This design was run with a modified .lib file in place of the original IHP SG13G2 PDK's. Gate delays, capacitances and power were changed (see the excerpt below), so these are not the results of the original IHP SG13G2. The PDK's .lef, .gds and wire RC files are unchanged.

### src/rtl/parity_frame_receiver.sv
// -----------------------------------------------------------------------------
// parity_frame_receiver
//
// Serial receiver placed after the 3-bit even-parity generator/checker stage.
// It deserializes a start/data/parity/stop frame sampled on bit_en strobes,
// re-checks even parity over data plus parity bit, and presents the word with
// a one-clock valid strobe and parity/framing error flags.
//
// Optional feature macro: PARITY_ERR_CNT_EN
//   defined   -> saturating counter of bad frames drives err_cnt
//   undefined -> no counter logic, err_cnt tied to 0 (port list unchanged)
//
// Ports:
//   clk         in   system clock, rising edge
//   rst         in   asynchronous active-high reset
//   bit_en      in   bit strobe; sdi sampled only when high
//   sdi         in   serial data, idles at 1
//   data_out    out  last received word, first data bit in bit 0
//   data_valid  out  one-clock pulse when data_out/flags update
//   parity_err  out  XOR of received data and parity bit was 1
//   frame_err   out  stop bit sampled as 0
//   err_cnt     out  saturating count of frames with any error
//
// state  | meaning
// -------+--------------------------------------------------------
// IDLE   | waiting for a start bit (sdi=0 on a strobe)
// DATA   | collecting DATA_W data bits, LSB first
// PARITY | capturing the parity bit
// STOP   | sampling stop bit, publishing word and flags
// -----------------------------------------------------------------------------
module parity_frame_receiver #(
   parameter int DATA_W    = 3,
   parameter int ERR_CNT_W = 8
) (
   input  logic                 clk,
   input  logic                 rst,
   input  logic                 bit_en,
   input  logic                 sdi,
   output logic [DATA_W-1:0]    data_out,
   output logic                 data_valid,
   output logic                 parity_err,
   output logic                 frame_err,
   output logic [ERR_CNT_W-1:0] err_cnt
);

   localparam int CNT_W = (DATA_W > 1) ? $clog2(DATA_W) : 1;
   localparam logic [CNT_W-1:0] LAST_IDX = CNT_W'(DATA_W - 1);

   typedef enum logic [1:0] {
      S_IDLE   = 2'd0,
      S_DATA   = 2'd1,
      S_PARITY = 2'd2,
      S_STOP   = 2'd3
   } state_t;

   state_t            state_q, state_d;
   logic [CNT_W-1:0]  cnt_q, cnt_d;
   logic [DATA_W-1:0] shift_q, shift_d;
   logic              par_q, par_d;
   logic [DATA_W-1:0] dout_q, dout_d;
   logic              valid_q, valid_d;
   logic              perr_q, perr_d;
   logic              ferr_q, ferr_d;

   always_comb begin
      state_d = state_q;
      cnt_d   = cnt_q;
      shift_d = shift_q;
      par_d   = par_q;
      dout_d  = dout_q;
      perr_d  = perr_q;
      ferr_d  = ferr_q;
      valid_d = 1'b0;

      if (bit_en) begin
         case (state_q)
            S_IDLE: begin
               if (!sdi) begin
                  state_d = S_DATA;
                  cnt_d   = '0;
               end
            end
            S_DATA: begin
               // Compare-based write keeps the index in range for any DATA_W.
               for (int i = 0; i < DATA_W; i++) begin
                  if (cnt_q == CNT_W'(i)) shift_d[i] = sdi;
               end
               if (cnt_q == LAST_IDX) begin
                  state_d = S_PARITY;
               end else begin
                  cnt_d = cnt_q + CNT_W'(1);
               end
            end
            S_PARITY: begin
               par_d   = sdi;
               state_d = S_STOP;
            end
            S_STOP: begin
               // A bad stop bit still delivers the word and is never
               // reinterpreted as the next start bit.
               dout_d  = shift_q;
               perr_d  = (^shift_q) ^ par_q;
               ferr_d  = ~sdi;
               valid_d = 1'b1;
               state_d = S_IDLE;
            end
            default: state_d = S_IDLE;
         endcase
      end
   end

   always_ff @(posedge clk or posedge rst) begin
      if (rst) begin
         state_q <= S_IDLE;
         cnt_q   <= '0;
         shift_q <= '0;
         par_q   <= 1'b0;
         dout_q  <= '0;
         valid_q <= 1'b0;
         perr_q  <= 1'b0;
         ferr_q  <= 1'b0;
      end else begin
         state_q <= state_d;
         cnt_q   <= cnt_d;
         shift_q <= shift_d;
         par_q   <= par_d;
         dout_q  <= dout_d;
         valid_q <= valid_d;
         perr_q  <= perr_d;
         ferr_q  <= ferr_d;
      end
   end

   assign data_out   = dout_q;
   assign data_valid = valid_q;
   assign parity_err = perr_q;
   assign frame_err  = ferr_q;

`ifdef PARITY_ERR_CNT_EN
   logic [ERR_CNT_W-1:0] err_cnt_q, err_cnt_d;

   // Counts on the same edge that raises data_valid, using the flags being
   // published for that frame; holds at all-ones.
   always_comb begin
      err_cnt_d = err_cnt_q;
      if (valid_d && (perr_d || ferr_d) && (err_cnt_q != {ERR_CNT_W{1'b1}})) begin
         err_cnt_d = err_cnt_q + ERR_CNT_W'(1);
      end
   end

   always_ff @(posedge clk or posedge rst) begin
      if (rst) begin
         err_cnt_q <= '0;
      end else begin
         err_cnt_q <= err_cnt_d;
      end
   end

   assign err_cnt = err_cnt_q;
`else
   assign err_cnt = '0;
`endif

endmodule

### config.mk
export PLATFORM = ihp-sg13g2
export DESIGN_NAME = parity_frame_receiver
export DESIGN_NICKNAME = d
export VERILOG_FILES = /design/src/rtl/parity_frame_receiver.sv
export SDC_FILE = /design/constraint.sdc
export NUM_CORES = 1
export LEC_CHECK = 0
export BUFFER_PORTS_ARGS = -buffer_cell sg13g2_buf_1
export CAP_MARGIN = 25
export CORE_AREA = 24 24 87 90
export CTS_BUF_LIST = sg13g2_buf_2
export DETAILED_ROUTE_END_ITERATION = 8
export DIE_AREA = 0 0 111 114
export HOLD_SLACK_MARGIN = 0.08
export LIB_FILES = /design/modified/sg13g2_stdcell_typ_1p20V_25C.lib
export PLACE_DENSITY = 0.51
export SLEW_MARGIN = 10
export SYNTH_ARGS = -nofsm -noshare
export SYNTH_HDL_FRONTEND = slang
export SYNTH_SLANG_ARGS = --single-unit
### constraint.sdc
create_clock -name clk -period 1 [get_ports clk]
set_input_delay 0.2 -clock clk [delete_from_list [all_inputs] [get_ports clk]]
set_output_delay 0.2 -clock clk [all_outputs]
set_load 0.05 [all_outputs]
### ihp-sg13g2_excerpts/config.mk
# Some lines of ihp-sg13g2/config.mk
# A value set with ?= is a default, which the design's own settings replace.
export DONT_USE_CELLS += \
sg13g2_lgcp_1 \
sg13g2_sighold \
sg13g2_slgcp_1 \
sg13g2_dfrbp_2
export IO_PLACER_V ?= Metal2
export IO_PLACER_H ?= Metal3
export CORE_MARGIN ?= 17.5
export PLACE_DENSITY ?= 0.65
export MIN_ROUTING_LAYER    ?= Metal2
export MAX_ROUTING_LAYER    ?= Metal5
### ihp-sg13g2_excerpts/tech.lef
# Some lines of ihp-sg13g2/lef/sg13g2_tech.lef
LAYER Metal1
  TYPE ROUTING ;
  DIRECTION HORIZONTAL ;
  PITCH 0.42 ;
  WIDTH 0.16 ;
END Metal1
LAYER Metal2
  TYPE ROUTING ;
  DIRECTION VERTICAL ;
  PITCH 0.48 ;
  WIDTH 0.20 ;
END Metal2
LAYER Metal3
  TYPE ROUTING ;
  DIRECTION HORIZONTAL ;
  PITCH 0.42 ;
  WIDTH 0.20 ;
END Metal3
LAYER Metal4
  TYPE ROUTING ;
  DIRECTION VERTICAL ;
  PITCH 0.48 ;
  WIDTH 0.20 ;
END Metal4
LAYER Metal5
  TYPE ROUTING ;
  DIRECTION HORIZONTAL ;
  PITCH 0.42 ;
  WIDTH 0.20 ;
END Metal5
# Some lines of ihp-sg13g2/lef/sg13g2_stdcell.lef
SITE CoreSite
  CLASS CORE ;
  SIZE 0.48 BY 3.78 ;
END CoreSite
### ihp-sg13g2_excerpts/setRC.tcl
# Some lines of ihp-sg13g2/setRC.tcl
# kohm/um and pF/um, for estimates until the routed wires are extracted.
set_layer_rc -layer Metal2 -resistance 2.53519E-03 -capacitance 1.69121E-04
set_layer_rc -layer Metal3 -resistance 1.54329E-03 -capacitance 1.82832E-04
set_layer_rc -layer Metal4 -resistance 6.31424E-04 -capacitance 1.66454E-04
set_layer_rc -layer Metal5 -resistance 6.84051E-04 -capacitance 8.57431E-05
set_wire_rc -signal -resistance 2.07259E-03 -capacitance 1.73072E-04
set_wire_rc -clock -resistance 2.48603E-03 -capacitance 1.44812E-04
### ihp-sg13g2_excerpts/modified/cells.lib
/* modified .lib (not the original values) */
/* Excerpt of the modified library that the flow read. It holds, for a selection of cell families,
   the type with the most total area after synthesis (run 1). It also covers part of the worst setup
   path after layout (run 1). Some of that path's arcs have their delay table, with only the index
   points near the path's slews and loads. Where several tables fit an arc's edges, the slowest sets
   its delay; tables that set no delay on this path are left out. The other tables are samples, cut
   to their first index points. Everything else is left out. */
/* /design/modified/sg13g2_stdcell_typ_1p20V_25C.lib (modified) */
library (sg13g2_stdcell_typ_1p20V_25C) {
  delay_model : table_lookup;
  capacitive_load_unit (1,pf);
  leakage_power_unit : "1pW";
  time_unit : "1ns";
  voltage_unit : "1V";
  nom_voltage : 1.2;
  power_lut_template (POWER_7x7ds1) {
    variable_1 : input_transition_time;
    variable_2 : total_output_net_capacitance;
  }
  lu_table_template (TIMING_DELAY_7x7ds1) {
    variable_1 : input_net_transition;
    variable_2 : total_output_net_capacitance;
  }
  power_lut_template (passive_POWER_7x1ds1) {
    variable_1 : input_transition_time;
  }
  cell (sg13g2_a21o_1) {
    area : 12.7008;
    cell_leakage_power : 269.103;
    pin (X) {
      direction : "output";
      function : "((A1*A2)+B1)";
      timing () {
        related_pin : "A1";
        timing_sense : positive_unate;
        timing_type : combinational;
        cell_rise (TIMING_DELAY_7x7ds1) {
          index_1 ("0.0186, 0.0966");
          index_2 ("0.001, 0.0234, 0.039");
          values ( \
            "0.0985378, 0.184781, 0.238477", \
            "0.142304, 0.2287, 0.28237" \
          );
        }
      }
    }
    pin (A1) {
      direction : "input";
      capacitance : 0.0033698;
      rise_capacitance : 0.00336038;
      fall_capacitance : 0.00337924;
    }
    pin (A2) {
      direction : "input";
      capacitance : 0.0034811;
      rise_capacitance : 0.00353572;
      fall_capacitance : 0.00342647;
    }
    pin (B1) {
      direction : "input";
      capacitance : 0.00326322;
      rise_capacitance : 0.00334299;
      fall_capacitance : 0.00318346;
    }
  }
  cell (sg13g2_and2_1) {
    area : 9.072;
    cell_leakage_power : 262.835;
    pin (X) {
      direction : "output";
      function : "(A*B)";
      timing () {
        related_pin : "A";
        timing_sense : positive_unate;
        timing_type : combinational;
        cell_rise (TIMING_DELAY_7x7ds1) {
          index_1 ("0.0186, 0.0966");
          index_2 ("0.001, 0.0234");
          values ( \
            "0.079557, 0.162098", \
            "0.118185, 0.201894" \
          );
        }
      }
    }
    pin (A) {
      direction : "input";
      capacitance : 0.00223745;
      rise_capacitance : 0.00223905;
      fall_capacitance : 0.00223585;
    }
    pin (B) {
      direction : "input";
      capacitance : 0.00223179;
      rise_capacitance : 0.00227876;
      fall_capacitance : 0.00218481;
    }
  }
  cell (sg13g2_buf_1) {
    area : 7.2576;
    cell_leakage_power : 204.086;
    pin (X) {
      direction : "output";
      function : "A";
      timing () {
        related_pin : "A";
        timing_sense : positive_unate;
        timing_type : combinational;
        cell_fall (TIMING_DELAY_7x7ds1) {
          index_1 ("0.0186, 0.0966, 0.174");
          index_2 ("0.001, 0.0234");
          values ( \
            "0.0558602, 0.114364", \
            "0.0906102, 0.150664", \
            "0.111746, 0.173272" \
          );
        }
      }
      internal_power () {
        related_pin : "A";
        rise_power (POWER_7x7ds1) {
          index_1 ("0.0186, 0.0966, 0.174");
          index_2 ("0.001, 0.0234");
          values ( \
            "0.0054287, 0.0058182", \
            "0.0051709, 0.00549015", \
            "0.00520699, 0.00544119" \
          );
        }
      }
    }
    pin (A) {
      direction : "input";
      capacitance : 0.00196915;
      rise_capacitance : 0.00199468;
      fall_capacitance : 0.00194362;
    }
  }
  cell (sg13g2_dfrbpq_1) {
    area : 48.9888;
    cell_leakage_power : 929.139;
    pin (Q) {
      direction : "output";
      function : "IQ";
    }
    pin (CLK) {
      direction : "input";
      capacitance : 0.00288047;
      rise_capacitance : 0.00308812;
      fall_capacitance : 0.0026382;
      internal_power () {
        rise_power (passive_POWER_7x1ds1) {
          index_1 ("0.0186, 0.0966, 0.174");
          values ( \
            "0.0124829, 0.0120464, 0.0120762" \
          );
        }
      }
    }
    pin (D) {
      direction : "input";
      capacitance : 0.0014764;
      rise_capacitance : 0.00146591;
      fall_capacitance : 0.00148691;
    }
    pin (RESET_B) {
      direction : "input";
      capacitance : 0.00529013;
      rise_capacitance : 0.00530045;
      fall_capacitance : 0.00528152;
    }
    ff (IQ,IQN) {
      clear : "RESET_B'";
      clocked_on : "CLK";
      next_state : "D";
    }
  }
  cell (sg13g2_dfrbpq_2) {
    area : 50.8032;
    pin (Q) {
      direction : "output";
      function : "IQ";
      timing () {
        related_pin : "CLK";
        timing_sense : non_unate;
        timing_type : rising_edge;
        cell_rise (TIMING_DELAY_7x7ds1) {
          index_1 ("0.0186, 0.0966, 0.174");
          index_2 ("0.001, 0.0468");
          values ( \
            "0.256243, 0.366045", \
            "0.313693, 0.423481", \
            "0.352994, 0.462758" \
          );
        }
      }
    }
    pin (CLK) {
      direction : "input";
      capacitance : 0.00289022;
      rise_capacitance : 0.00309823;
      fall_capacitance : 0.00264754;
    }
    pin (D) {
      direction : "input";
      capacitance : 0.00148021;
      rise_capacitance : 0.00146986;
      fall_capacitance : 0.00149057;
    }
    pin (RESET_B) {
      direction : "input";
      capacitance : 0.00533595;
      rise_capacitance : 0.00534672;
      fall_capacitance : 0.00532697;
    }
    ff (IQ,IQN) {
      clear : "RESET_B'";
      clocked_on : "CLK";
      next_state : "D";
    }
  }
  cell (sg13g2_inv_1) {
    area : 5.4432;
    cell_leakage_power : 107.105;
    pin (Y) {
      direction : "output";
      function : "!(A)";
      timing () {
        related_pin : "A";
        timing_sense : negative_unate;
        timing_type : combinational;
        cell_rise (TIMING_DELAY_7x7ds1) {
          index_1 ("0.0186, 0.0966, 0.174");
          index_2 ("0.001, 0.0234");
          values ( \
            "0.0224155, 0.0925376", \
            "0.0434184, 0.138843", \
            "0.0539106, 0.175523" \
          );
        }
      }
    }
    pin (A) {
      direction : "input";
      capacitance : 0.0029248;
      rise_capacitance : 0.00297758;
      fall_capacitance : 0.00287202;
    }
  }
  cell (sg13g2_mux2_1) {
    area : 18.144;
    cell_leakage_power : 374.435;
    pin (X) {
      direction : "output";
      function : "(!S*A0)+(S*A1)";
      timing () {
        related_pin : "S";
        timing_sense : negative_unate;
        timing_type : combinational;
        when : "(A0 * !A1)";
        cell_fall (TIMING_DELAY_7x7ds1) {
          index_1 ("0.0186, 0.0966, 0.174, 0.3294");
          index_2 ("0.001, 0.0234, 0.039");
          values ( \
            "0.148309, 0.219012, 0.257668", \
            "0.184031, 0.254657, 0.293443", \
            "0.206795, 0.277294, 0.31624", \
            "0.239447, 0.310046, 0.348885" \
          );
        }
      }
      internal_power () {
        related_pin : "S";
        rise_power (POWER_7x7ds1) {
          index_1 ("0.0186, 0.0966, 0.174");
          index_2 ("0.001, 0.0234, 0.039");
          values ( \
            "0.0143413, 0.0149426, 0.0149861", \
            "0.014197, 0.0147678, 0.0148601", \
            "0.0141477, 0.0146067, 0.014704" \
          );
        }
      }
    }
    pin (A0) {
      direction : "input";
      capacitance : 0.00325324;
      rise_capacitance : 0.00330292;
      fall_capacitance : 0.00320355;
    }
    pin (A1) {
      direction : "input";
      capacitance : 0.00337499;
      rise_capacitance : 0.00342447;
      fall_capacitance : 0.00332551;
    }
    pin (S) {
      direction : "input";
      capacitance : 0.00590886;
      rise_capacitance : 0.00596301;
      fall_capacitance : 0.00585472;
    }
  }
  cell (sg13g2_nand2_1) {
    area : 7.2576;
    cell_leakage_power : 185.24;
    pin (Y) {
      direction : "output";
      function : "!(A*B)";
    }
    pin (A) {
      direction : "input";
      capacitance : 0.00256848;
      rise_capacitance : 0.0026056;
      fall_capacitance : 0.00253136;
    }
    pin (B) {
      direction : "input";
      capacitance : 0.00265053;
      rise_capacitance : 0.00275547;
      fall_capacitance : 0.00254558;
    }
  }
  cell (sg13g2_nand2_2) {
    area : 10.8864;
    pin (Y) {
      direction : "output";
      function : "!(A*B)";
      timing () {
        related_pin : "A";
        timing_sense : negative_unate;
        timing_type : combinational;
        cell_fall (TIMING_DELAY_7x7ds1) {
          index_1 ("0.0186, 0.0966");
          index_2 ("0.001, 0.0468");
          values ( \
            "0.0294245, 0.136196", \
            "0.0515841, 0.180078" \
          );
        }
      }
    }
    pin (A) {
      direction : "input";
      capacitance : 0.00497654;
      rise_capacitance : 0.00505896;
      fall_capacitance : 0.00489414;
    }
    pin (B) {
      direction : "input";
      capacitance : 0.00508469;
      rise_capacitance : 0.00529756;
      fall_capacitance : 0.00487182;
    }
  }
  cell (sg13g2_nor4_2) {
    area : 21.7728;
    cell_leakage_power : 281.344;
    pin (Y) {
      direction : "output";
      function : "!(A+B+C+D)";
      timing () {
        related_pin : "D";
        timing_sense : negative_unate;
        timing_type : combinational;
        cell_rise (TIMING_DELAY_7x7ds1) {
          index_1 ("0.0186, 0.0966");
          index_2 ("0.001, 0.0468");
          values ( \
            "0.0653792, 0.35691", \
            "0.0908641, 0.383808" \
          );
        }
      }
    }
    pin (A) {
      direction : "input";
      capacitance : 0.00610441;
      rise_capacitance : 0.00603389;
      fall_capacitance : 0.00617492;
    }
    pin (B) {
      direction : "input";
      capacitance : 0.00606019;
      rise_capacitance : 0.0060418;
      fall_capacitance : 0.00607857;
    }
    pin (C) {
      direction : "input";
      capacitance : 0.00601238;
      rise_capacitance : 0.00604216;
      fall_capacitance : 0.00598261;
    }
    pin (D) {
      direction : "input";
      capacitance : 0.00586601;
      rise_capacitance : 0.0060618;
      fall_capacitance : 0.00567022;
    }
  }
  cell (sg13g2_o21ai_1) {
    area : 9.072;
    cell_leakage_power : 273.542;
    pin (Y) {
      direction : "output";
      function : "!((A1+A2)*B1)";
      timing () {
        related_pin : "A1";
        timing_sense : negative_unate;
        timing_type : combinational;
        cell_rise (TIMING_DELAY_7x7ds1) {
          index_1 ("0.0186, 0.0966");
          index_2 ("0.001, 0.0234, 0.039");
          values ( \
            "0.0681783, 0.2281, 0.337604", \
            "0.0972553, 0.261153, 0.370945" \
          );
        }
      }
    }
    pin (A1) {
      direction : "input";
      capacitance : 0.00337155;
      rise_capacitance : 0.00346418;
      fall_capacitance : 0.00327892;
    }
    pin (A2) {
      direction : "input";
      capacitance : 0.0033406;
      rise_capacitance : 0.00352754;
      fall_capacitance : 0.00315366;
    }
    pin (B1) {
      direction : "input";
      capacitance : 0.00320963;
      rise_capacitance : 0.00329962;
      fall_capacitance : 0.00311964;
    }
  }
  cell (sg13g2_tielo) {
    area : 7.2576;
    cell_leakage_power : 120.324;
    pin (L_LO) {
      direction : "output";
      function : "0";
    }
  }
  cell (sg13g2_xnor2_1) {
    area : 14.5152;
    cell_leakage_power : 290.203;
    pin (Y) {
      direction : "output";
      function : "!(A^B)";
      timing () {
        related_pin : "A";
        timing_sense : non_unate;
        timing_type : combinational;
        cell_rise (TIMING_DELAY_7x7ds1) {
          index_1 ("0.0186, 0.0966, 0.174");
          index_2 ("0.001, 0.0234");
          values ( \
            "0.0728908, 0.249796", \
            "0.109797, 0.292901", \
            "0.132723, 0.330132" \
          );
        }
      }
    }
    pin (A) {
      direction : "input";
      capacitance : 0.00466609;
      rise_capacitance : 0.00469363;
      fall_capacitance : 0.00463854;
    }
    pin (B) {
      direction : "input";
      capacitance : 0.0042233;
      rise_capacitance : 0.00424098;
      fall_capacitance : 0.00420562;
    }
  }
}
(results with the modified .lib)
==> Word level (Yosys, flattened, before mapping) <==
Cells that the tools add are included.
{ "word_totals": {"reg_bits": 14, "out_inout_bits": 14} }
{ "op_classes": {"n_bitwise": 2, "add_sub_neg": 1, "reduce_logical": 11, "eq_ne": 8, "n_mux": 8} }
{ "op_table": {"columns": ["op", "count"], "rows": [
  ["$reduce_and A3 Y1", 4],
  ["$mux W2", 4],
  ["$pmux W2 S4", 1],
  ["$eq A2 B2 Y1 const B", 3],
  ["$ne A2 B2 Y1 const B", 3],
  ["$eq A2 B1 Y1 const B", 2],
  ["$logic_not A2 Y1", 2],
  ["$pmux W2 S2", 1],
  ["$reduce_and A2 Y1", 2],
  ["$reduce_and A4 Y1", 1],
  ["$reduce_xor A3 Y1", 1],
  ["$add A2 B1 Y2 const B", 1],
  ["$mux W1", 2],
  ["$reduce_bool A2 Y1", 1],
  ["$not A1 Y1", 1],
  ["$xor A1 B1 Y1", 1]
]} }

==> Depth between registers and ports, before layout <==
Gate-level depths: netlist (run 1).
{ "depth": {"depth_word": 3, "ltp_mapped": 5, "depth_no_buf": 3} }

==> Worst setup path after synthesis (run 1) <==
No wires, ideal clock.
{ "synth_path": {"path_kind": "reg2reg", "from": "reg state_q[0]", "to": "reg shift_q[0]", "stages_incl_launch_ff": 4, "setup_time_ps": 188, "t_required_ps": 812, "path_buffers": 0, "t_arrival_ps": 758, "slack_ps": 54, "cell_sequence": "dfrbpq_1 nand2_2 nor4_2 mux2_1"} }
{ "synth_via": {"elab_chain_cells": 2} }
{ "synth_rtl": {"columns": ["element", "line_no", "text"], "rows": [
  ["from (decl)", "56", "state_t state_q, state_d;"],
  ["from (signal assigned)", "123", "state_q <= state_d;"],
  ["$eq A2 B1 Y1", "76", "case (state_q)"],
  ["$reduce_and A3 Y1 (no line)", null, null],
  ["to (signal assigned)", "125", "shift_q <= shift_d;"],
  ["to (decl)", "58", "logic [DATA_W-1:0] shift_q, shift_d;"]
]} }
No other way between the ends.
A chain may end at the register's enable or synchronous reset.

==> Worst setup path in the final report (run 1) <==
Ends and elaborated chain as after synthesis.

==> Use of the excerpt's cells after synthesis (run 1) <==
{ "synth_cell_usage": {"columns": ["lib_cell", "count", "area_um2"], "rows": [
  ["dfrbpq_1", 14, 685.8],
  ["mux2_1", 8, 145.2],
  ["buf_1", 8, 58.1],
  ["nor4_2", 2, 43.5],
  ["xnor2_1", 3, 43.5],
  ["a21o_1", 3, 38.1],
  ["o21ai_1", 4, 36.3],
  ["inv_1", 4, 21.8],
  ["nand2_1", 3, 21.8],
  ["and2_1", 2, 18.1],
  ["nand2_2", 1, 10.9],
  ["tielo", 1, 7.3],
  ["other types (8)", 11, 145.2],
  ["total", 64, 1275.5]
]} }

==> Worst setup path after layout (run 1), arc by arc <==
With extracted wires. A load is pins plus wire; the timer also models wire resistance, so a delay can differ from the table's value at that load.
{ "layout_path_start": {"path_kind": "reg2reg", "launch_clk_at_ns": 0.1814} }
{ "layout_arcs": {"columns": ["lib_cell", "pins", "edge_in_out", "input_wire_delay_ns", "in_slew_ns", "fanout", "output_load_pF", "cell_delay_ns"], "rows": [
  ["dfrbpq_2", "CLK->Q", "rise->rise", 0.0000, 0.0817, 4, 0.0194, 0.3467],
  ["nand2_2", "A->Y", "rise->fall", 0.0002, 0.0791, 3, 0.0149, 0.0842],
  ["buf_1", "A->X", "fall->fall", 0.0001, 0.0671, 1, 0.0104, 0.1022],
  ["nor4_2", "D->Y", "fall->rise", 0.0001, 0.0442, 2, 0.0108, 0.1363],
  ["mux2_1", "S->X", "rise->fall", 0.0001, 0.1581, 1, 0.0025, 0.2068]
]} }
{ "layout_path_end": {"t_arrival_ns": 1.0582, "t_required_ns": 1.0234, "slack_ns": -0.0349} }

(results with the modified .lib)
==> results.sh, run 1 <==
export IMPL_utilization=0.381
export IMPL_hp_class="in -> async"
export IMPL_io_pins=18
export IMPL_wl_um=2030
export IMPL_ys_seq_area_frac=0.538
export IMPL_die_area_um2=12700
export IMPL_grt_pass1_vias=499
export IMPL_track_usage=0.0222
export IMPL_drc_errors=0
export IMPL_seqPwrFrac=0.567
export IMPL_rsz0062_at_grt="true"
export IMPL_start_util=0.335
export IMPL_cts_sinks=14
export IMPL_leakagePower_uw=0.314
export IMPL_cts_tree="built"
export IMPL_netlist_area_um2=1280
export IMPL_vias_per_cell=5.30
export IMPL_end_kind="flop"
export IMPL_chipHeight_um=114
export IMPL_violations="setup timing"
export IMPL_finalSetupTns_ns=-0.104
export IMPL_grt_pass1_wl_um=2970
export IMPL_clk_latency_ns=0.18
export IMPL_drtIter0Drc=12
export IMPL_worstSetupPathType="reg -> reg"
export IMPL_ant_nets=0
export IMPL_yosys_top_cells_area="dfrbpq_1 (54%), mux2_1 (11%), buf_1 (4.6%)"
export IMPL_register_area_um2=693
export IMPL_die_width_um=111
export IMPL_min_period_ns=1.03
export IMPL_cp_depth=4
export IMPL_setup_violations=4
export IMPL_dr_pass1_iters=4
export IMPL_worstPathArrival_ns=1.06
export IMPL_fmax_mhz=966
export IMPL_synth_cells=64
export IMPL_p_sw_uw=675
export IMPL_r2r_cells=4
export IMPL_grt_overflow=0
export IMPL_place_port_buffers=9
export IMPL_setup_slack_ns=-0.0349
export IMPL_grt_max_degree=9
export IMPL_gp_congestion=0.490
export IMPL_root_buffer="buf_2"
export IMPL_cp_slowest_cell="dfrbpq_2"
export IMPL_postCtsHoldBufs=0
export IMPL_tightestPinTransition_ns=0.234
export IMPL_maxCapViolations=0
export IMPL_rows=16
export IMPL_h_tree_depth=1
export IMPL_power_density_nw_per_um2=1720
export IMPL_synth_area_per_cell_um2=19.9
export IMPL_final_common_cell="buf_1"
export IMPL_power_internal_uw=1820
export IMPL_fin_cells=88
export IMPL_slew_limit_headroom=0.907
export IMPL_taps=0
export IMPL_dp_hpwl_um=1560
export IMPL_finalHoldViolations=0
export IMPL_synthToLayoutAreaGrowth_pct=13.5
export IMPL_fin_crit_sh=1.03
export IMPL_crit_chain="nand2_2 -> buf_1 -> nor4_2 -> mux2_1"
export IMPL_fin_nets=94
export IMPL_drive_gt1_frac=0.193
export IMPL_worstSetupStartpointType="flop"
export IMPL_switching_share=0.270
export IMPL_drv_slew=0
export IMPL_cts_buffers=3
export IMPL_drv_fanout=0
export IMPL_rr_startpoint="state_q[0]"
export IMPL_multi_input_area_um2=443
export IMPL_dp_cells=81
export IMPL_crit_path_max_incr_delay_ns=0.35
export IMPL_path_delay_family="flip-flops"
export IMPL_power_frac_clock=0.066
export IMPL_r2r_slack_ns=-0.03
export IMPL_vdd_drop_max_uv=12000
export IMPL_yosysWarnings=1
export IMPL_fp_coreArea_um2=3800
export IMPL_grt_antenna_before_repair=0
export IMPL_ys_ff_latch=14
export IMPL_synth_top_cell_area_share=0.538
export IMPL_diodes=0
export IMPL_finClkSkew_ns=0.00302
export IMPL_wl_per_cell_um=23.1
export IMPL_p_comb_frac=0.367
export IMPL_yosys_area_top_type="dfrbpq_1"
export IMPL_path_max_fanout=4
export IMPL_r2r_end="shift_q[0]"
export IMPL_nFillCells=247
export IMPL_worstPathRequired_ns=1.02
export IMPL_yosysUniqueCellTypes=20
export IMPL_clockBufferDepth=2
export IMPL_outcome="complete, but fails checks"
export IMPL_clk_pin_slew_worst_paths_ns=0.08
export IMPL_final_cell_mix="buf_1 (18), dfrbpq_1 (10), mux2_1 (8), tielo (8), buf_2 (7)"
export IMPL_num_vias=466
export IMPL_crit_buf_inv=1
[flip-flops by register name, summed over array words and instances, names as in the netlist]
register / count
data_out: 3
shift_q: 3
cnt_q: 2
state_q: 2
data_valid: 1
frame_err: 1
par_q: 1
parity_err: 1
[worst max-delay path by stage]
stage,endpoint,start,slack [ns]
final,shift_q[0],state_q[0],-0.03
after global routing,shift_q[0],state_q[0],-0.09
after CTS,shift_q[2],state_q[0],-0.006
after detailed placement,shift_q[2],bit_en,-0.01
after global placement,data_out[0],state_q[1],0.01
after floorplan,shift_q[0],state_q[0],0.05
[layout make-up]
| type | instances | share of cell area |
|---|---|---|
| sequential | 14 | 0.479 |
| multi-input combinational | 35 | 0.306 |
| timing repair buffer | 24 | 0.142 |
| tie | 8 | 0.0401 |
| clock buffer | 3 | 0.0188 |
| inverter | 4 | 0.0150 |
[power groups by stage]
stage / registers, µW / logic [µW] / clock network (µW)
after global placement: 1410 / 849 / 0
after CTS: 1410 / 848 / 168
after global routing: 1440 / 990 / 200
after detailed placement: 1410 / 845 / 0
after floorplan: 1550 / 625 / 0
final: 1420 / 916 / 164
[per-stage QoR]
step	area, µm²	total power, µW	hold WS (ns)	setup slack (ns)
2_1_floorplan	1330	2170	0.304	0.0538
3_3_place_gp	1360	2260	0.388	0.0116
3_5_place_dp	1360	2260	0.392	-0.0145
4_1_cts	1390	2420	0.348	-0.00601
5_1_grt	1450	2620	0.335	-0.0864
6_report	1450	2500	0.346	-0.0349
[kinds of logic after synthesis]
kind of cell | synth area share
simple gates | 0.134
flops | 0.538
buf+inv | 0.110
compound gates | 0.0654
mux | 0.114
xor+xnor | 0.0341
other cells | 0.00569
[repair_timing]
| action | in CTS | in global routing |
|---|---|---|
| resized for setup | 3 | 7 |
| cloned | 0 | 0 |
| setup endpoints to repair | 9 | 14 |
| setup buffers | 0 | 4 |
| pin swaps | 0 | 2 |
[synthesized netlist by cell type, drive strengths merged]
cell / n
mux2: 8
inv: 4
nand2b: 2
dfrbpq: 14
tielo: 1
a21oi: 1
xnor2: 3
nor2: 1
a21o: 3
nand4: 1
nand3: 2
nor2b: 2
and2: 2
o21ai: 4
buf: 10
nand2: 4
nor4: 2
[per-layer routing]
layer / wire [µm] / track usage
Metal2: 988 / 0.0474
Metal3: 1040 / 0.0418
Metal4: 2 / 0
Metal5: 0 / 0
Note: power is estimated with default switching activity, not from simulation.
==> run 2: changes to the inputs <==
ABC_AREA = 1   (was unset)
CTS_CLUSTER_DIAMETER = 30   (was unset)
MAX_ROUTING_LAYER = Metal4   (was unset)
(results with the modified .lib)
==> results.sh, run 2 <==
export IMPL_end_kind="flop"
export IMPL_yosys_top_cells_count="nand2_1 (27), dfrbpq_1 (14), inv_1 (13)"
export IMPL_wl_um=2250
export IMPL_final_common_cell="nand2_1"
export IMPL_worstPathArrival_ns=0.96
export IMPL_yosysWarnings=1
export IMPL_power_internal_uw=1570
export IMPL_design_area_um2=1440
export IMPL_finClkSkew_ns=0.00277
export IMPL_dr_wl_metal4_um=15
export IMPL_track_usage=0.0365
export IMPL_worstSetupPathType="reg -> reg"
export IMPL_grt_pass1_vias=606
export IMPL_drv_fanout=0
export IMPL_cp_slowest_cell="dfrbpq_2"
export IMPL_synthSimpleGateAreaFrac=0.252
export IMPL_yosys_area_top_type="dfrbpq_1"
export IMPL_dp_hpwl_um=1810
export IMPL_synthMuxAreaShare=0
export IMPL_wl_metal2_um=1040
export IMPL_place_port_buffers=9
export IMPL_leakagePower_uw=0.309
export IMPL_fin_crit_sh=0.969
export IMPL_synth_compound_area_frac=0.0652
export IMPL_synthToLayoutAreaGrowth_pct=15.1
export IMPL_netlist_area_um2=1250
export IMPL_worstSetupStartpointType="flop"
export IMPL_clockBufferDepth=2
export IMPL_fp_coreArea_um2=3800
export IMPL_holdWs_ns=0.226
export IMPL_r2r_cells=4
export IMPL_finalHoldViolations=0
export IMPL_crit_path_max_incr_delay_ns=0.33
export IMPL_switching_share=0.291
export IMPL_rsz0062_at_grt="true"
export IMPL_clk_pin_slew_worst_paths_ns=0.08
export IMPL_min_period_ns=0.969
export IMPL_fmax_mhz=1030
export IMPL_finalSetupTns_ns=0
export IMPL_cts_buffers=3
export IMPL_vias_per_cell=5.14
export IMPL_yosysUniqueCellTypes=15
export IMPL_root_buffer="buf_2"
export IMPL_fin_cells=111
export IMPL_grt_pass1_wl_um=3550
export IMPL_hold_depth=2
export IMPL_drv_slew=0
export IMPL_hp_class="in -> reg"
export IMPL_cts_sinks=14
export IMPL_p_comb_frac=0.333
export IMPL_maxCapViolations=0
export IMPL_io_pins=18
export IMPL_path_max_fanout=3
export IMPL_gp_congestion=0.638
export IMPL_vdd_drop_max_uv=9810
export IMPL_die_area_um2=12700
export IMPL_dr_wl_metal3_um=1200
export IMPL_dp_cells=101
export IMPL_h_tree_depth=1
export IMPL_crit_buf_inv=1
export IMPL_power_density_nw_per_um2=1530
export IMPL_num_vias=570
export IMPL_p_sw_uw=644
export IMPL_rows=16
export IMPL_grt_max_degree=8
export IMPL_diodes=0
export IMPL_final_cell_mix="nand2_1 (27), buf_1 (14), inv_1 (13)"
export IMPL_slew_limit_headroom=0.904
export IMPL_synth_comb_area_leader="simple AND/OR/NAND/NOR gates"
export IMPL_cts_tree="built"
export IMPL_cp_depth=4
export IMPL_synth_area_per_cell_um2=14.2
export IMPL_path_delay_family="flip-flops"
export IMPL_synth_xor_area_frac=0.0116
export IMPL_tightestPinTransition_ns=0.240
export IMPL_synthFlopType="dfrbpq_1"
export IMPL_power_frac_clock=0.075
export IMPL_start_util=0.329
export IMPL_crit_chain="buf_1 -> nand3_1 -> nand2b_1 -> a21oi_1"
export IMPL_grt_antenna_before_repair=0
export IMPL_ys_ff_latch=14
export IMPL_dr_pass1_iters=4
export IMPL_drc_errors=0
export IMPL_taps=0
export IMPL_postCtsHoldBufs=0
export IMPL_drive_gt1_frac=0.153
export IMPL_die_width_um=111
export IMPL_drtIter0Drc=28
export IMPL_synth_cells=88
export IMPL_outcome="complete, no violations"
export IMPL_grt_overflow=0
export IMPL_yosys_top_cells_area="dfrbpq_1 (55%), nand2_1 (16%), o21ai_1 (5.8%)"
export IMPL_seqPwrFrac=0.592
export IMPL_chipHeight_um=114
export IMPL_total_power_uw=2210
export IMPL_fin_nets=117
export IMPL_wl_per_cell_um=20.3
export IMPL_synth_top_cell_area_share=0.548
export IMPL_clk_latency_ns=0.18
export IMPL_setup_violations=0
export IMPL_synth_most_common_cell="nand2_1"
export IMPL_ant_nets=0
export IMPL_worstPathRequired_ns=0.99
export IMPL_nFillCells=261
export IMPL_place_area_um2=1350
export IMPL_ys_seq_area_frac=0.548
-- run 2: changes by cell type in the layout (fill, tap and decap cells not counted), sizes merged, moves of 2 or more --
cell	previous run	this run
nor2b	2	0
a21o	3	0
xnor2	3	1
nor4	2	0
nand3	2	7
inv	4	15
o21ai	4	8
mux2	8	0
nand2	4	28
and2	2	0
nor2	1	4
buf	27	24
-- run 2: layout make-up --
class	instances	area, µm²	area share
Clock buffer	3	27.2	0.0189
Sequential cell	14	689	0.479
Timing Repair Buffer	21	165	0.115
Multi-Input combinational cell	50	412	0.286
Inverter	15	88.9	0.0617
Tie cell	8	58.1	0.0403
-- run 2: timing repair --
item                                    CTS  global route
hold endpoints to repair                  0             0
endpoints found under the setup margin    0            14
setup buffers                             0             7
resized for setup                         0             7
-- run 2: power groups by stage --
stage               Sequential (µW)  Clock (µW)  Combinational [µW]
floorplan                      1460           0                 411
global placement               1320           0                 686
detailed placement             1330           0                 693
CTS                            1310         174                 698
global route                   1330         197                 827
finish                         1310         165                 736
-- run 2: kinds of logic after synthesis --
group                  count (synthesis)
XOR/XNOR                               1
flip-flops                            14
buffers and inverters                 23
AO/OA/AOI/OAI                          9
AND/OR/NAND/NOR                       40
other                                  1
-- run 2: metal layers --
metal	GRT usage	vias to the layer above	share of wire
Metal5	-	-	0
Metal4	0	0	0.0067
Metal3	0.0514	5	0.53
Metal2	0.0528	257	0.46
Metal1	-	308	-
-- run 2: stage by stage --
stage,utilization,setup slack (ns)
3_3_place_gp,0.355,0.0754
3_5_place_dp,0.355,0.0409
5_1_grt,0.379,-0.0554
4_1_cts,0.362,0.0259
6_report,0.379,0.0309
2_1_floorplan,-,0.172
-- run 2: worst paths after layout --
| path | from | end | slack [ns] |
|---|---|---|---|
| min in group asynchronous | rst | frame_err | 0.41 |
| worst min register to register | data_out[2] | data_out[2] | 0.43 |
| worst max register to register | state_q[0] | state_q[1] | 0.03 |
| worst min-delay path | sdi | frame_err | 0.23 |
| worst max-delay path | state_q[0] | state_q[1] | 0.03 |
| max in group asynchronous | rst | state_q[1] | 0.42 |
-- run 2: worst register-to-register path, delay by kind of cell (launching register included) --
kind | cells | stage delay [ns]
AOI/OAI and AO/OA | 1 | 0.12
buffers and inverters | 1 | 0.08
DFF | 1 | 0.33
and+or+nand+nor | 2 | 0.25
==> run 3: changes to the inputs <==
PLACE_DENSITY = unset   (was 0.51)
PLACE_DENSITY_LB_ADDON = 0.25   (was unset)
(results with the modified .lib)
==> results.sh, run 3 (synthesis gave the netlist of run 2 again) <==
export IMPL_drv_fanout=0
export IMPL_root_buffer="buf_2"
export IMPL_drv_slew=0
export IMPL_worstPathRequired_ns=0.99
export IMPL_start_util=0.329
export IMPL_fp_coreArea_um2=3800
export IMPL_dp_cells=100
export IMPL_slew_limit_headroom=0.905
export IMPL_finalHoldViolations=0
export IMPL_worstPathArrival_ns=0.97
export IMPL_taps=0
export IMPL_power_density_nw_per_um2=1560
export IMPL_total_power_uw=2210
export IMPL_place_port_buffers=9
export IMPL_fmax_mhz=1030
export IMPL_hold_depth=2
export IMPL_cts_tree="built"
export IMPL_r2r_cells=4
export IMPL_gp_congestion=0.607
export IMPL_wl_um=2150
export IMPL_hp_start="sdi"
export IMPL_drc_errors=0
export IMPL_leakagePower_uw=0.316
export IMPL_hp_class="in -> reg"
export IMPL_fin_nets=112
export IMPL_place_area_um2=1340
export IMPL_nFillCells=251
export IMPL_setup_violations=0
export IMPL_worstSetupPathType="reg -> reg"
export IMPL_rsz0062_at_grt="true"
export IMPL_maxCapViolations=0
export IMPL_rows=16
export IMPL_final_cell_mix="nand2_1 (26), inv_1 (13), buf_1 (13)"
export IMPL_end_kind="flop"
export IMPL_rr_startpoint="state_q[0]"
export IMPL_power_internal_uw=1560
export IMPL_vias_per_cell=5.12
export IMPL_diodes=0
export IMPL_clk_pin_slew_worst_paths_ns=0.08
export IMPL_dp_hpwl_um=1690
export IMPL_die_area_um2=12700
export IMPL_h_tree_depth=1
export IMPL_grt_overflow=0
export IMPL_num_vias=543
export IMPL_wl_per_cell_um=20.3
export IMPL_vdd_drop_max_uv=19300
export IMPL_dr_pass1_iters=5
export IMPL_clk_latency_ns=0.18
export IMPL_drtIter0Drc=20
export IMPL_synthToLayoutAreaGrowth_pct=13.0
export IMPL_critPathLaunch="state_q[0]"
export IMPL_fin_crit_sh=0.972
export IMPL_postCtsHoldBufs=0
export IMPL_fin_cells=106
export IMPL_final_common_cell="nand2_1"
export IMPL_finClkSkew_ns=0.00178
export IMPL_cts_sinks=14
export IMPL_p_sw_uw=644
export IMPL_io_pins=18
export IMPL_switching_share=0.292
export IMPL_outcome="complete, no violations"
export IMPL_seqPwrFrac=0.595
export IMPL_track_usage=0.0348
export IMPL_cts_buffers=3
export IMPL_min_period_ns=0.972
export IMPL_tightestPinTransition_ns=0.237
export IMPL_die_width_um=111
export IMPL_worstSetupStartpointType="flop"
export IMPL_chipHeight_um=114
export IMPL_grt_pass1_wl_um=3280
export IMPL_drive_gt1_frac=0.132
export IMPL_design_area_um2=1420
export IMPL_clockBufferDepth=2
export IMPL_grt_max_degree=9
export IMPL_p_comb_frac=0.330
export IMPL_power_frac_clock=0.075
export IMPL_ant_nets=0
export IMPL_grt_pass1_vias=556
export IMPL_grt_antenna_before_repair=0
export IMPL_path_max_fanout=3
-- run 3: what timing repair did --
item / in CTS / in global routing
endpoints found under the setup margin: 0 / 10
setup buffers: 0 / 3
resized for setup: 0 / 7
hold endpoints to repair: 0 / 0
-- run 3: critical path: stages, from the launching register on --
cell,delay (ns)
dfrbpq_2,0.34
nand2_2,0.09
nor2_2,0.10
nand3_1,0.15
o21ai_1,0.11
-- run 3: per-layer routing --
| layer | wire length, µm | share of wire | vias up | global-route usage |
|---|---|---|---|---|
| Metal1 | - | - | 299 | - |
| Metal2 | 1150 | 0.53 | 242 | 0.0578 |
| Metal3 | 990 | 0.46 | 2 | 0.0435 |
| Metal4 | 9 | 0.0042 | 0 | 0 |
| Metal5 | 0 | 0 | - | - |
-- run 3: power by group through the flow --
stage                     clock (µW)  combinational, µW  sequential, µW
after floorplan                    0                411            1460
final                            165                727            1310
after CTS                        172                692            1310
after detailed placement           0                688            1330
after global routing             191                803            1330
after global placement             0                684            1330
-- run 3: per-stage QoR --
step / utilization / hold WS [ns] / setup WS (ns) / TNS, ns
floorplan: - / 0.304 / 0.172 / 0
global placement: 0.352 / 0.399 / 0.0516 / 0
detailed placement: 0.352 / 0.397 / 0.0534 / 0
CTS: 0.359 / 0.216 / 0.00826 / 0
global route: 0.372 / 0.226 / -0.0577 / -0.183
finish: 0.372 / 0.221 / 0.0279 / 0
-- run 3: cell type report --
cell class                 instances  area [µm²]  area share
sequential                        14         689       0.487
multi-input combinational         50         415       0.294
timing repair buffer              16         136      0.0962
inverter                          15        88.9      0.0628
tie                                8        58.1      0.0410
clock buffer                       3        27.2      0.0192
-- run 3: final timing paths --
path,slack [ns],to
worst max-delay path,0.03,shift_q[0]
worst min-delay path,0.22,frame_err
worst max register to register,0.03,shift_q[0]
worst min register to register,0.43,data_out[2]
max in group asynchronous,0.37,shift_q[2]
min in group asynchronous,0.30,frame_err
